<file path="config.mk">
export PLATFORM = asap7
export DESIGN_NAME = block_xfer_sequencer
export DESIGN_NICKNAME = d
export VERILOG_FILES = /design/src/rtl/block_xfer_sequencer.sv
export SDC_FILE = /design/constraint.sdc
export NUM_CORES = 1
export LEC_CHECK = 0
export BUFFER_PORTS_ARGS = -buffer_cell BUFx2_ASAP7_75t_R
export CORE_ASPECT_RATIO = 0.6
export CORE_MARGIN = 2
export CORE_UTILIZATION = 36
export CORNER = TC
export DETAILED_ROUTE_END_ITERATION = 12
export PLACE_DENSITY = 0.67
export SLEW_MARGIN = 25
export SYNTH_ARGS = -nofsm -noshare
export SYNTH_HDL_FRONTEND = slang
export SYNTH_SLANG_ARGS = --single-unit
</file>
<file path="constraint.sdc">
# times in ps, capacitances in fF
create_clock -name CLK -period 1205 [get_ports CLK]
set_input_delay 60.25 -clock CLK [delete_from_list [all_inputs] [get_ports CLK]]
set_output_delay 60.25 -clock CLK [all_outputs]
set_load 2 [all_outputs]
</file>
<file path="src/rtl/block_xfer_sequencer.sv">
// Block-transfer sequencer: expands LDM/STM into one memory micro-op per listed register.
// Non-block instructions pass through as a single micro-op.
module block_xfer_sequencer #(
    parameter int REG_CNT    = 16,
    parameter int WORD_BYTES = 4,
    parameter int OFFSET_W   = 8
) (
    input  logic                CLK,
    input  logic                RESETn,
    input  logic                InstrValid,
    input  logic [31:0]         Instr,
    output logic                InstrReady,
    input  logic                Flush,
    input  logic                Stall,
    output logic                UopValid,
    output logic [31:0]         UopInstr,
    output logic                UopBlk,
    output logic                UopL,
    output logic [3:0]          UopReg,
    output logic [OFFSET_W-1:0] UopOffset,
    output logic                UopLast,
    output logic                UopWBack,
    output logic [OFFSET_W-1:0] UopWBOffset,
    output logic                Busy
);

    typedef enum logic [0:0] {IDLE, SEQ} state_e;

    localparam logic [OFFSET_W-1:0] WB  = OFFSET_W'(WORD_BYTES);
    localparam logic [REG_CNT-1:0]  ONE = REG_CNT'(1);

    function automatic logic [OFFSET_W-1:0] popcnt(input logic [REG_CNT-1:0] v);
        logic [OFFSET_W-1:0] c;
        c = '0;
        for (int i = 0; i < REG_CNT; i++) c = c + OFFSET_W'(v[i]);
        return c;
    endfunction

    function automatic logic [3:0] lowest(input logic [REG_CNT-1:0] v);
        logic [3:0] idx;
        idx = '0;
        for (int i = REG_CNT - 1; i >= 0; i--) if (v[i]) idx = 4'(i);
        return idx;
    endfunction

    state_e              state_q, state_d;
    logic [REG_CNT-1:0]  mask_q, mask_d;
    logic                uop_valid_q, uop_valid_d;
    logic [31:0]         uop_instr_q, uop_instr_d;
    logic                uop_blk_q, uop_blk_d;
    logic                uop_l_q, uop_l_d;
    logic [3:0]          uop_reg_q, uop_reg_d;
    logic [OFFSET_W-1:0] uop_offset_q, uop_offset_d;
    logic                uop_last_q, uop_last_d;
    logic                uop_wback_q, uop_wback_d;
    logic [OFFSET_W-1:0] uop_wboffset_q, uop_wboffset_d;

    logic                fire, accept, ready, is_blk, seq_last;
    logic [REG_CNT-1:0]  list, seq_rest;
    logic [OFFSET_W-1:0] cnt, nwb, base;

    always_comb begin
        fire     = uop_valid_q & ~Stall;
        ready    = RESETn & (state_q == IDLE) & (~uop_valid_q | ~Stall) & ~Flush;
        accept   = InstrValid & ready;
        list     = Instr[REG_CNT-1:0];
        is_blk   = (Instr[27:25] == 3'b100);
        cnt      = popcnt(list);
        nwb      = cnt * WB;
        seq_rest = mask_q & (mask_q - ONE);
        seq_last = (seq_rest == '0);
        // Offset of the lowest register for each IA/IB/DA/DB addressing mode
        base = '0;
        unique case ({Instr[24], Instr[23]})
            2'b01: base = '0;
            2'b11: base = WB;
            2'b00: base = WB - nwb;
            2'b10: base = '0 - nwb;
        endcase

        state_d        = state_q;
        mask_d         = mask_q;
        uop_valid_d    = uop_valid_q;
        uop_instr_d    = uop_instr_q;
        uop_blk_d      = uop_blk_q;
        uop_l_d        = uop_l_q;
        uop_reg_d      = uop_reg_q;
        uop_offset_d   = uop_offset_q;
        uop_last_d     = uop_last_q;
        uop_wback_d    = uop_wback_q;
        uop_wboffset_d = uop_wboffset_q;

        if (Flush) begin
            state_d     = IDLE;
            mask_d      = '0;
            uop_valid_d = 1'b0;
        end else if (accept) begin
            uop_instr_d = Instr;
            if (!is_blk) begin
                uop_valid_d    = 1'b1;
                uop_blk_d      = 1'b0;
                uop_l_d        = 1'b0;
                uop_reg_d      = Instr[15:12];
                uop_offset_d   = '0;
                uop_last_d     = 1'b1;
                uop_wback_d    = 1'b0;
                uop_wboffset_d = '0;
            end else if (list == '0) begin
                uop_valid_d = 1'b0;
            end else begin
                uop_valid_d    = 1'b1;
                uop_blk_d      = 1'b1;
                uop_l_d        = Instr[20];
                uop_reg_d      = lowest(list);
                uop_offset_d   = base;
                uop_last_d     = (cnt == OFFSET_W'(1));
                uop_wback_d    = Instr[21] & (cnt == OFFSET_W'(1));
                uop_wboffset_d = Instr[23] ? nwb : ('0 - nwb);
                mask_d         = list & (list - ONE);
                state_d        = (cnt == OFFSET_W'(1)) ? IDLE : SEQ;
            end
        end else if (state_q == SEQ && fire) begin
            uop_reg_d    = lowest(mask_q);
            uop_offset_d = uop_offset_q + WB;
            uop_last_d   = seq_last;
            uop_wback_d  = uop_instr_q[21] & seq_last;
            mask_d       = seq_rest;
            state_d      = seq_last ? IDLE : SEQ;
        end else if (fire) begin
            uop_valid_d = 1'b0;
        end
    end

    always_ff @(posedge CLK or negedge RESETn) begin
        if (!RESETn) begin
            state_q        <= IDLE;
            mask_q         <= '0;
            uop_valid_q    <= 1'b0;
            uop_instr_q    <= '0;
            uop_blk_q      <= 1'b0;
            uop_l_q        <= 1'b0;
            uop_reg_q      <= '0;
            uop_offset_q   <= '0;
            uop_last_q     <= 1'b0;
            uop_wback_q    <= 1'b0;
            uop_wboffset_q <= '0;
        end else begin
            state_q        <= state_d;
            mask_q         <= mask_d;
            uop_valid_q    <= uop_valid_d;
            uop_instr_q    <= uop_instr_d;
            uop_blk_q      <= uop_blk_d;
            uop_l_q        <= uop_l_d;
            uop_reg_q      <= uop_reg_d;
            uop_offset_q   <= uop_offset_d;
            uop_last_q     <= uop_last_d;
            uop_wback_q    <= uop_wback_d;
            uop_wboffset_q <= uop_wboffset_d;
        end
    end

    assign InstrReady  = ready;
    assign UopValid    = uop_valid_q;
    assign UopInstr    = uop_instr_q;
    assign UopBlk      = uop_blk_q;
    assign UopL        = uop_l_q;
    assign UopReg      = uop_reg_q;
    assign UopOffset   = uop_offset_q;
    assign UopLast     = uop_last_q;
    assign UopWBack    = uop_wback_q;
    assign UopWBOffset = uop_wboffset_q;
    assign Busy        = (state_q == SEQ);

endmodule

</file>
==> summary.md, run 1 <==
| Metric | Value |
|---|---|
| Post-synth ARST share | `100.0%` |
| Internal power of the cells | `159.0 uW` |
| Most frequent cells after synthesis | `97 x INVx1, 69 x DFFASRHQNx1, 55 x AO21x1` |
| Count of routing violations after the opening detailed-route iteration | `147` |
| Cell chain of the critical path | `BUFx2, INVx1, FAx1, INVx1, FAx1, INVx1, FAx1, INVx1, FAx1, NAND2x1, FAx1, AO21x1, OR2x2, XOR2x2, AO221x2` |
| Highest fanout seen on the critical path | `7` |
| Final Critical Period | `685.7 ps` |
| Number of standard cells in the layout, taps in and fillers out | `735` |
| Part of the total power dissipated in combinational logic | `53.6%` |
| Largest net degree at the start of global routing | `71` |
| Hold Buf Count CTS | `0` |
| Width of the die | `21.52 um` |
| Worst Setup Slack, final | `519.3 ps` |
| Overflow left after global routing | `0` |
| Initial core utilization | `37.05%` |
| Switch Pwr | `104.7 uW` |
| Largest clock skew in the final design | `5.139 ps` |
| Number of global-route vias before repair | `4863` |
| Gr usage total | `6.836%` |
| Slowest CP cell | `FAx1` |
| Setup repair after global routing missed its margin | `no` |
| Clock H-tree levels | `3` |
| Routed wire length per instance | `2.465 um` |
| Number of unique standard cell types used by synthesis | `41` |
| Count of cell instances traversed by the critical path | `15` |
| FP Rows | `38` |
| # setup viols final | `0` |
| Count of antenna-violating nets left after detailed routing | `0` |
| Most common flop cell mapped by yosys | `DFFASRHQNx1` |
| Final hold violations | `0` |
| Synthesized instance count | `506` |
| Switch share | `39.70%` |
| # Max-Cap Violations | `0` |
| Post-CTS setup buffer count | `0` |
| Clock tree root driver cell | `BUFx4` |
| Endpoint class of the critical path | `flop` |
| Post-route fraction of the period consumed by the critical path | `56.90%` |
| Ant. Diodes | `0` |
| Nature of the critical path startpoint | `input port` |
| Outcome | `finished, final reports clean` |
| Hold Path Class | `input port to asynchronous set/reset pin` |
| Setup slack after placement | `456.2 ps` |
| Aggregate routed wire length | `1.812 mm` |
| Port buffer count | `91` |
| Layout Area Growth over Synthesis | `17.77%` |
| Utilization after layout | `43.63%` |
| Layout net count | `701` |
| Delay of the slowest cell on the worst path | `117 ps` |
| Number of buffers on the longest clock path | `2` |
| Clock latency on the worst-skew pair | `65 ps` |
| Total negative slack for setup checks | `0 ps` |
| Number of sinks on the clock net | `69` |
| Clock transition at the registers of the reported paths | `24 ps` |
| Vertical die dimension | `14.51 um` |
| Placer congestion estimate | `0.6164` |
| Headroom to the max-slew limit | `44.24%` |
| Cell area after technology mapping | `66.30 um^2` |
| Setup Crit Path Kind | `input port to flop` |
| Clk network pwr share | `17.1%` |
| Power density of the placed cells | `3379 mW/mm^2` |
| Worst Max-Slew Pin Slew | `178.4 ps` |
| Core Box Area | `179.0 um^2` |
| CTS tree | `built` |
| Sequential cell area fraction in the yosys report | `39.45%` |
| Most repeated cell in the gate-level netlist after synthesis | `INVx1` |
| Depth of the worst register-to-register path | `7` |
| Number of warning messages in the yosys log | `1` |
| Wire length of the first global-routing pass | `2.694 mm` |
| First-pass iteration count of the detailed router | `4` |
| Yosys top cell area share | `39.45%` |
| Leakage power of the design | `0.05450 uW` |
| Arrival time at the worst endpoint | `732 ps` |
| Cell accounting for the most synthesized area | `DFFASRHQNx1` |
| Routed vias/inst | `7.420` |
| Boundary pin count | `96` |
| Ranking of synthesized cells by area | `DFFASRHQNx1 39%, AO21x1 7.3%, INVx1 6.4%` |
| Critical path required time | `1251 ps` |
| Number of pins exceeding their max-slew limit in the final report | `0` |
| Total number of vias | `5454` |
| Clock buffer count from CTS | `9` |
| Number of buffers and inverters on the critical path | `5` |
| FF+latch count, synth | `69` |
| Mean area per synthesized cell | `0.1310 um^2` |
| Cell family with the largest share of critical-path delay | `adder cells` |
| Maximum achievable frequency | `1458 MHz` |
| HPWL after DPL | `1.385 mm` |
| Proportion of power drawn by flip-flops and latches | `29.3%` |
| Cell type with the highest occurrence count on the critical path | `FAx1` |
| Number of placed cells counting well taps | `718` |
| Die Outline Area | `312.3 um^2` |
| Post-cts sizing count | `0` |
| Drc violations | `0` |
| Worst vdd ir | `0.001121 V` |
| Share of cells above drive strength 1 | `30.96%` |
final timing paths:
kind	startpoint	end	slack (ps)
worst max register to register	mask_q[3]$_DFFE_PN0P_	UopLast$_DFFE_PN0P_	810
max in group asynchronous	RESETn	mask_q[9]$_DFFE_PN0P_	1092
worst min-delay path	RESETn	UopInstr[29]$_DFFE_PN0P_	10
worst min register to register	UopWBOffset[5]$_DFFE_PN0P_	UopWBOffset[5]$_DFFE_PN0P_	58
worst max-delay path	Instr[7]	UopOffset[5]$_DFFE_PN0P_	519
min in group CLK	Instr[23]	UopWBOffset[7]$_DFFE_PN0P_	14
cell type report:
| type | instances | area [um^2] |
|---|---|---|
| Clock buffer | 10 | 1.123 |
| Timing Repair Buffer | 96 | 7.480 |
| Tap cell | 76 | 2.216 |
| Tie cell | 73 | 3.193 |
| Clock inverter | 5 | 0.4228 |
| Sequential cell | 69 | 26.16 |
| Multi-Input combinational cell | 309 | 33.24 |
| Inverter | 97 | 4.243 |
| Fill cell | 907 | 100.9 |
worst reg2reg max path, stage by stage, from the launching register on:
cell and delay [ps]:
DFFASRHQNx1 89, AND4x1 75, AND4x1 54, OA222x2 43, OAI21x1 12, OR4x1 46
OA211x2 46, AOI21x1 14
per-stage QoR:
step	hold slack (ps)	instance area (um^2)	power [uW]
2_1_floorplan	39.09	69.40	188.5
3_3_place_gp	57.29	75.95	217.4
3_5_place_dp	57.60	75.95	219.3
4_1_cts	13.21	77.49	264.6
5_1_grt	8.157	78.08	273.8
6_report	9.840	78.08	263.8
kinds of logic (layout without fill, tap and decap cells):
logic type / Yosys count / count (layout) / share of synthesized area, %
compound gates: 141 / 141 / 23.71
other cells: 2 / 73 / 0.1320
fa+ha+maj: 15 / 15 / 3.959
simple gates: 139 / 139 / 19.09
buf+inv: 126 / 208 / 10.27
flops: 69 / 69 / 39.45
xor+xnor: 14 / 14 / 3.387
registers in the layout, indices dropped and copies added (netlist names):
| register | count |
|---|---|
| UopL | 1 |
| UopBlk | 1 |
| mask_q | 15 |
| UopWBack | 1 |
| UopValid | 1 |
| Busy | 1 |
| UopReg | 4 |
| UopLast | 1 |
| UopOffset | 6 |
| UopWBOffset | 6 |
| UopInstr | 32 |
routing by layer:
layer	track usage, %	routed length [um]	vias to the layer above
M1	-	-	1919
M3	11.83	749	495
M6	0	0	0
M2	17.17	718	2969
M7	0	0	-
M4	2.840	272	69
M5	1.817	72	2
cells in the final DEF (no fill, tap or decap), drive strengths merged, types with 2 or more instances in the layout:
cell,netlist,routed
AND2,9,9
AND3,47,47
AND4,11,11
AO21,56,56
AO221,8,8
AO32,8,8
AOI21,6,6
AOI211,2,2
BUF,29,106
DFFASRHQN,69,69
FA,9,9
INV,97,102
MAJ,6,6
NAND2,13,13
NOR2,22,22
OA21,17,17
OA211,17,17
OA33,2,2
OAI21,10,10
OAI22,10,10
OR2,17,17
OR3,12,12
OR4,7,7
TIEHI,1,69
TIELO,1,4
XNOR2,8,8
XOR2,6,6
power by group through the flow:
stage                     combinational, uW  sequential (uW)  clock [uW]
after detailed placement                140             78.8           0
final                                   141             77.3        45.2
after global placement                  139             78.6           0
after global routing                    148             77.9        48.2
after CTS                               141             77.3        46.1
after floorplan                         111             77.5           0
No activity file was read; power rests on OpenSTA's default activity.
==> inputs of run 2 (changes only) <==
--- a/config.mk
+++ b/config.mk
@@ -11,7 +11,7 @@
 export CORE_UTILIZATION = 36
 export CORNER = TC
 export DETAILED_ROUTE_END_ITERATION = 12
-export PLACE_DENSITY = 0.67
+export PLACE_DENSITY = 0.69
 export SLEW_MARGIN = 25
 export SYNTH_ARGS = -nofsm -noshare
 export SYNTH_HDL_FRONTEND = slang
==> constraint.sdc (replaced) <==
# times in ps, capacitances in fF
create_clock -name CLK -period 601 [get_ports CLK]
set_input_delay 30.05 -clock CLK [delete_from_list [all_inputs] [get_ports CLK]]
set_output_delay 30.05 -clock CLK [all_outputs]
set_load 2 [all_outputs]
==> summary.md, run 2 (synthesis gave the netlist of run 1 again) <==
| Metric | Value |
|---|---|
| Boundary pin count | `96` |
| Highest fanout seen on the critical path | `5` |
| Clk network pwr share | `17.3%` |
| Drc violations | `0` |
| CTS tree | `built` |
| Clock transition at the registers of the reported paths | `23 ps` |
| Share of cells above drive strength 1 | `35.15%` |
| Switch share | `38.16%` |
| Critical path required time | `646 ps` |
| Switch Pwr | `212.7 uW` |
| Core Box Area | `179.0 um^2` |
| Leakage power of the design | `0.05827 uW` |
| Post-cts sizing count | `0` |
| Headroom to the max-slew limit | `47.25%` |
| Post-route fraction of the period consumed by the critical path | `92.97%` |
| Largest clock skew in the final design | `4.697 ps` |
| Cell type with the highest occurrence count on the critical path | `FAx1` |
| Placer congestion estimate | `0.6009` |
| Total number of vias | `5575` |
| Gr usage total | `6.862%` |
| Number of flip-flops under the largest register name | `32` |
| Wire length of the first global-routing pass | `2.747 mm` |
| Largest net degree at the start of global routing | `70` |
| Clock buffer count from CTS | `9` |
| Maximum achievable frequency | `1790 MHz` |
| Routed wire length per instance | `2.349 um` |
| Final hold violations | `0` |
| Most frequent standard cell in the layout excluding fill and tap cells | `BUFx2` |
| Worst vdd ir | `0.002269 V` |
| Outcome | `finished, final reports clean` |
| Number of buffers on the longest clock path | `2` |
| Clock H-tree levels | `3` |
| Endpoint class of the critical path | `flop` |
| Layout net count | `739` |
| Number of global-route vias before repair | `4976` |
| Part of the total power dissipated in combinational logic | `54.9%` |
| Aggregate routed wire length | `1.816 mm` |
| M3 wirelength from detailed routing | `796 um` |
| Layout Area Growth over Synthesis | `22.83%` |
| Leading cell types in the layout, fill and taps excluded | `112 x BUFx2, 94 x INVx1, 69 x DFFASRHQNx1, 69 x TIEHIx1, 55 x AO21x1` |
| Number of placed cells counting well taps | `735` |
| Number of pins exceeding their max-slew limit in the final report | `0` |
| Internal power of the cells | `344.6 uW` |
| Number of sinks on the clock net | `69` |
| Setup Crit Path Kind | `input port to flop` |
| Proportion of power drawn by flip-flops and latches | `27.8%` |
| Arrival time at the worst endpoint | `603 ps` |
| # Max-Cap Violations | `0` |
| Vertical die dimension | `14.51 um` |
| Routed vias/inst | `7.212` |
| Initial core utilization | `37.05%` |
| Die Outline Area | `312.3 um^2` |
| Nature of the critical path startpoint | `input port` |
| Cell chain of the critical path | `BUFx2, INVx8, FAx1, INVx1, FAx1, INVx1, FAx1, INVx1, FAx1, NAND2x1, FAx1, XOR2x2, XNOR2x2, OR4x1, OA211x2, AOI21x1` |
| Count of routing violations after the opening detailed-route iteration | `200` |
| First-pass iteration count of the detailed router | `4` |
| Number of standard cells in the layout, taps in and fillers out | `773` |
| Sum of routed wire segments on M2 | `669 um` |
| Clock latency on the worst-skew pair | `65 ps` |
| Worst slack on hold paths | `1.383 ps` |
| # setup viols final | `0` |
| Slowest CP cell | `FAx1` |
| Worst Max-Slew Pin Slew | `168.8 ps` |
| Ant. Diodes | `0` |
| HPWL after DPL | `1.408 mm` |
| Detail Route M4 WL | `265 um` |
| Utilization after layout | `45.50%` |
| Width of the die | `21.52 um` |
| Hold Path Class | `input port to flop` |
| Port buffer count | `91` |
| Overflow left after global routing | `0` |
| Final Critical Period | `558.7 ps` |
| FP Rows | `38` |
| Count of antenna-violating nets left after detailed routing | `0` |
| Delay of the slowest cell on the worst path | `74 ps` |
| Post-CTS setup buffer count | `0` |
| Clock tree root driver cell | `BUFx4` |
| Setup repair after global routing missed its margin | `no` |
| Power density of the placed cells | `6844 mW/mm^2` |
run 2: area by class of cell:
cell class / instances / area, um^2
fillers: 904 / 97.53
multi-input cells: 309 / 33.24
flip-flops and latches: 69 / 26.16
repair buffers: 134 / 10.50
inverters: 97 / 4.432
tie cells: 73 / 3.193
well taps: 76 / 2.216
clock buffers: 11 / 1.327
clock inverters: 4 / 0.3645
run 2: power groups by stage:
stage | Sequential, uW | Clock, uW | Combinational, uW
2_1_floorplan | 155 | 0 | 223
3_3_place_gp | 158 | 0 | 300
3_5_place_dp | 158 | 0 | 304
4_1_cts | 155 | 97.4 | 307
5_1_grt | 156 | 102 | 321
6_report | 155 | 96.3 | 306
run 2: critical path, delay by kind of cell:
| family | cells | cell delay, ps |
|---|---|---|
| AO/OA/AOI/OAI | 2 | 53 |
| adder cells (fa/ha/maj) | 5 | 268 |
| buffers and inverters | 5 | 92 |
| XOR/XNOR | 2 | 85 |
| AND/OR/NAND/NOR | 2 | 73 |
run 2: what timing repair did:
action / CTS / global route
endpoints found under the setup margin: 0 / 0
hold buffers: 18 / 3
hold endpoints to repair: 20 / 18
run 2: path summary, 6_finish.rpt:
path / slack [ps] / endpoint / startpoint / depth (start not counted)
max in group asynchronous: 507 / mask_q[11]$_DFFE_PN0P_ / RESETn / 5
worst min-delay path: 1 / UopWBOffset[7]$_DFFE_PN0P_ / Instr[23] / 3
min in group asynchronous: 15 / UopInstr[23]$_DFFE_PN0P_ / RESETn / 4
worst max-delay path: 42 / UopLast$_DFFE_PN0P_ / Instr[5] / 16
worst min register to register: 57 / UopWBOffset[4]$_DFFE_PN0P_ / UopWBOffset[4]$_DFFE_PN0P_ / 1
worst max register to register: 201 / UopLast$_DFFE_PN0P_ / mask_q[3]$_DFFE_PN0P_ / 7
run 2: per-stage QoR:
step	setup slack, ps	total power (uW)	setup TNS, ps	area [um^2]
final	42.28	557.3	0	81.43
after global routing	13.81	578.5	0	81.43
after CTS	44.35	559.1	0	80.63
after detailed placement	-27.64	461.8	-130.4	77.62
after global placement	-17.43	457.3	-57.79	77.62
after floorplan	-10.69	378.1	-10.69	69.59
run 2: layer usage:
layer | GRT usage, % | share of wire [%] | vias to the layer above
M1 | - | - | 1995
M2 | 17.14 | 37 | 2977
M3 | 12.27 | 44 | 523
M4 | 2.439 | 15 | 78
M5 | 1.830 | 4.4 | 2
M6 | 0 | 0.28 | 0
M7 | 0 | 0 | -
==> inputs of run 3 (changes only) <==
--- a/config.mk
+++ b/config.mk
@@ -11,7 +11,7 @@
 export CORE_UTILIZATION = 36
 export CORNER = TC
 export DETAILED_ROUTE_END_ITERATION = 12
-export PLACE_DENSITY = 0.69
+export PLACE_DENSITY_LB_ADDON = 0.08
 export SLEW_MARGIN = 25
 export SYNTH_ARGS = -nofsm -noshare
 export SYNTH_HDL_FRONTEND = slang
==> summary.md, run 3 (synthesis gave the netlist of run 1 again) <==
| Metric | Value |
|---|---|
| Ant. Diodes | `0` |
| Arrival time at the worst endpoint | `617 ps` |
| First-pass iteration count of the detailed router | `4` |
| # Max-Cap Violations | `0` |
| Setup slack after placement | `-45.45 ps` |
| Number of sinks on the clock net | `69` |
| Routed vias/inst | `7.228` |
| Wire length of the first global-routing pass | `2.888 mm` |
| Placer congestion estimate | `0.5717` |
| Post-route fraction of the period consumed by the critical path | `95.24%` |
| Worst vdd ir | `0.002098 V` |
| Vertical die dimension | `14.51 um` |
| Most frequent standard cell in the layout excluding fill and tap cells | `BUFx2` |
| Nature of the critical path startpoint | `input port` |
| Worst Max-Slew Pin Slew | `177.9 ps` |
| Count of routing violations after the opening detailed-route iteration | `182` |
| Routed wire length per instance | `2.483 um` |
| Count of antenna-violating nets left after detailed routing | `0` |
| Clock buffer count from CTS | `9` |
| Number of buffers on the longest clock path | `2` |
| Power density of the placed cells | `6885 mW/mm^2` |
| Largest clock skew in the final design | `5.325 ps` |
| Leading cell types in the layout, fill and taps excluded | `115 x BUFx2, 94 x INVx1, 69 x DFFASRHQNx1, 69 x TIEHIx1, 55 x AO21x1` |
| Final Critical Period | `572.4 ps` |
| Post-cts sizing count | `0` |
| Leakage power of the design | `0.05764 uW` |
| Placed cell areas | `77.68 um^2` |
| Overflow left after global routing | `0` |
| Headroom to the max-slew limit | `44.40%` |
| Die Outline Area | `312.3 um^2` |
| HPWL after DPL | `1.459 mm` |
| Number of pins exceeding their max-slew limit in the final report | `0` |
| Initial core utilization | `37.05%` |
| Outcome | `finished, final reports clean` |
| Width of the die | `21.52 um` |
| Maximum achievable frequency | `1747 MHz` |
| Worst Setup Slack, final | `28.63 ps` |
| Highest fanout seen on the critical path | `6` |
| Largest net degree at the start of global routing | `70` |
| Total Power | `558.3 uW` |
| Final hold violations | `0` |
| Layout Area Growth over Synthesis | `22.32%` |
| # setup viols final | `0` |
| Post-route cell area | `81.09 um^2` |
| Endpoint class of the critical path | `flop` |
| Gr usage total | `7.390%` |
| Port buffer count | `91` |
| Aggregate routed wire length | `1.919 mm` |
| Clock latency on the worst-skew pair | `66 ps` |
| Core Box Area | `179.0 um^2` |
| Layout net count | `738` |
| Critical path required time | `646 ps` |
| Number of flip-flops under the largest register name | `32` |
| Drc violations | `0` |
| Share of cells above drive strength 1 | `35.15%` |
| Boundary pin count | `96` |
| Clock H-tree levels | `3` |
| Clock tree root driver cell | `BUFx4` |
| CTS tree | `built` |
| Setup slack of the worst register-to-register path | `199 ps` |
| Number of global-route vias before repair | `4993` |
| Hold Path Class | `input port to flop` |
| Setup Crit Path Kind | `input port to flop` |
| Clock transition at the registers of the reported paths | `22 ps` |
| Setup repair after global routing missed its margin | `no` |
| Total number of vias | `5587` |
| FP Rows | `38` |
## run 3: stage by stage
stage / utilization [%] / setup TNS (ps) / std cells / hold slack, ps
after global routing: 45.32 / 0 / 773 / 1.892
after detailed placement: 43.41 / -229.7 / 735 / 56.80
final: 45.32 / 0 / 773 / 4.010
after global placement: 43.41 / -113.7 / 735 / 56.38
after CTS: 45.23 / 0 / 771 / 0.2455
after floorplan: - / -10.69 / 577 / 8.887
## run 3: layer usage
layer,up-vias,wire (um),track usage (%)
M1,1994,-,-
M2,3123,794,18.56
M3,394,772,12.06
M4,74,270,3.790
M5,2,82,2.194
M6,0,0,0
M7,-,0,0
## run 3: path summary, 6_finish.rpt
kind                                                 start                          to  depth (start not counted)
worst max-delay path                              Instr[5]         UopLast$_DFFE_PN0P_                         16
worst min-delay path                              Instr[9]       mask_q[9]$_DFFE_PN0P_                          4
worst max register to register       mask_q[3]$_DFFE_PN0P_         UopLast$_DFFE_PN0P_                          7
worst min register to register  UopWBOffset[6]$_DFFE_PN0P_  UopWBOffset[6]$_DFFE_PN0P_                          1
max in group asynchronous                           RESETn     UopInstr[5]$_DFFE_PN0P_                          3
min in group asynchronous                           RESETn            UopL$_DFFE_PN0P_                          3
## run 3: cell type report
cell class              count  area, um^2
flip-flops and latches     69       26.16
inverters                  97       4.432
repair buffers            133       10.05
clock buffers              14       1.648
fillers                   993       97.86
tie cells                  73       3.193
multi-input cells         309       33.24
clock inverters             2      0.1604
well taps                  76       2.216
## run 3: what timing repair did
action	4_1_cts	5_1_grt
endpoints found under the hold margin	56	2
hold buffers	20	2
endpoints found under the setup margin	0	0
setup buffers	0	0
## run 3: power breakdown
part,internal (uW),switching [uW],total [uW]
logic,159,144,302
clock network,50.9,50.0,101
registers,139,15.7,155
total,349,209,558
## run 3: worst max-delay path, cell delays in order
cell,delay (ps)
BUFx2,24
INVx8,9
FAx1,73
INVx1,20
FAx1,49
INVx1,20
FAx1,54
INVx1,19
FAx1,65
NAND2x1,34
FAx1,31
XOR2x2,45
XNOR2x2,43
OR4x1,46
OA211x2,40
AOI21x1,14
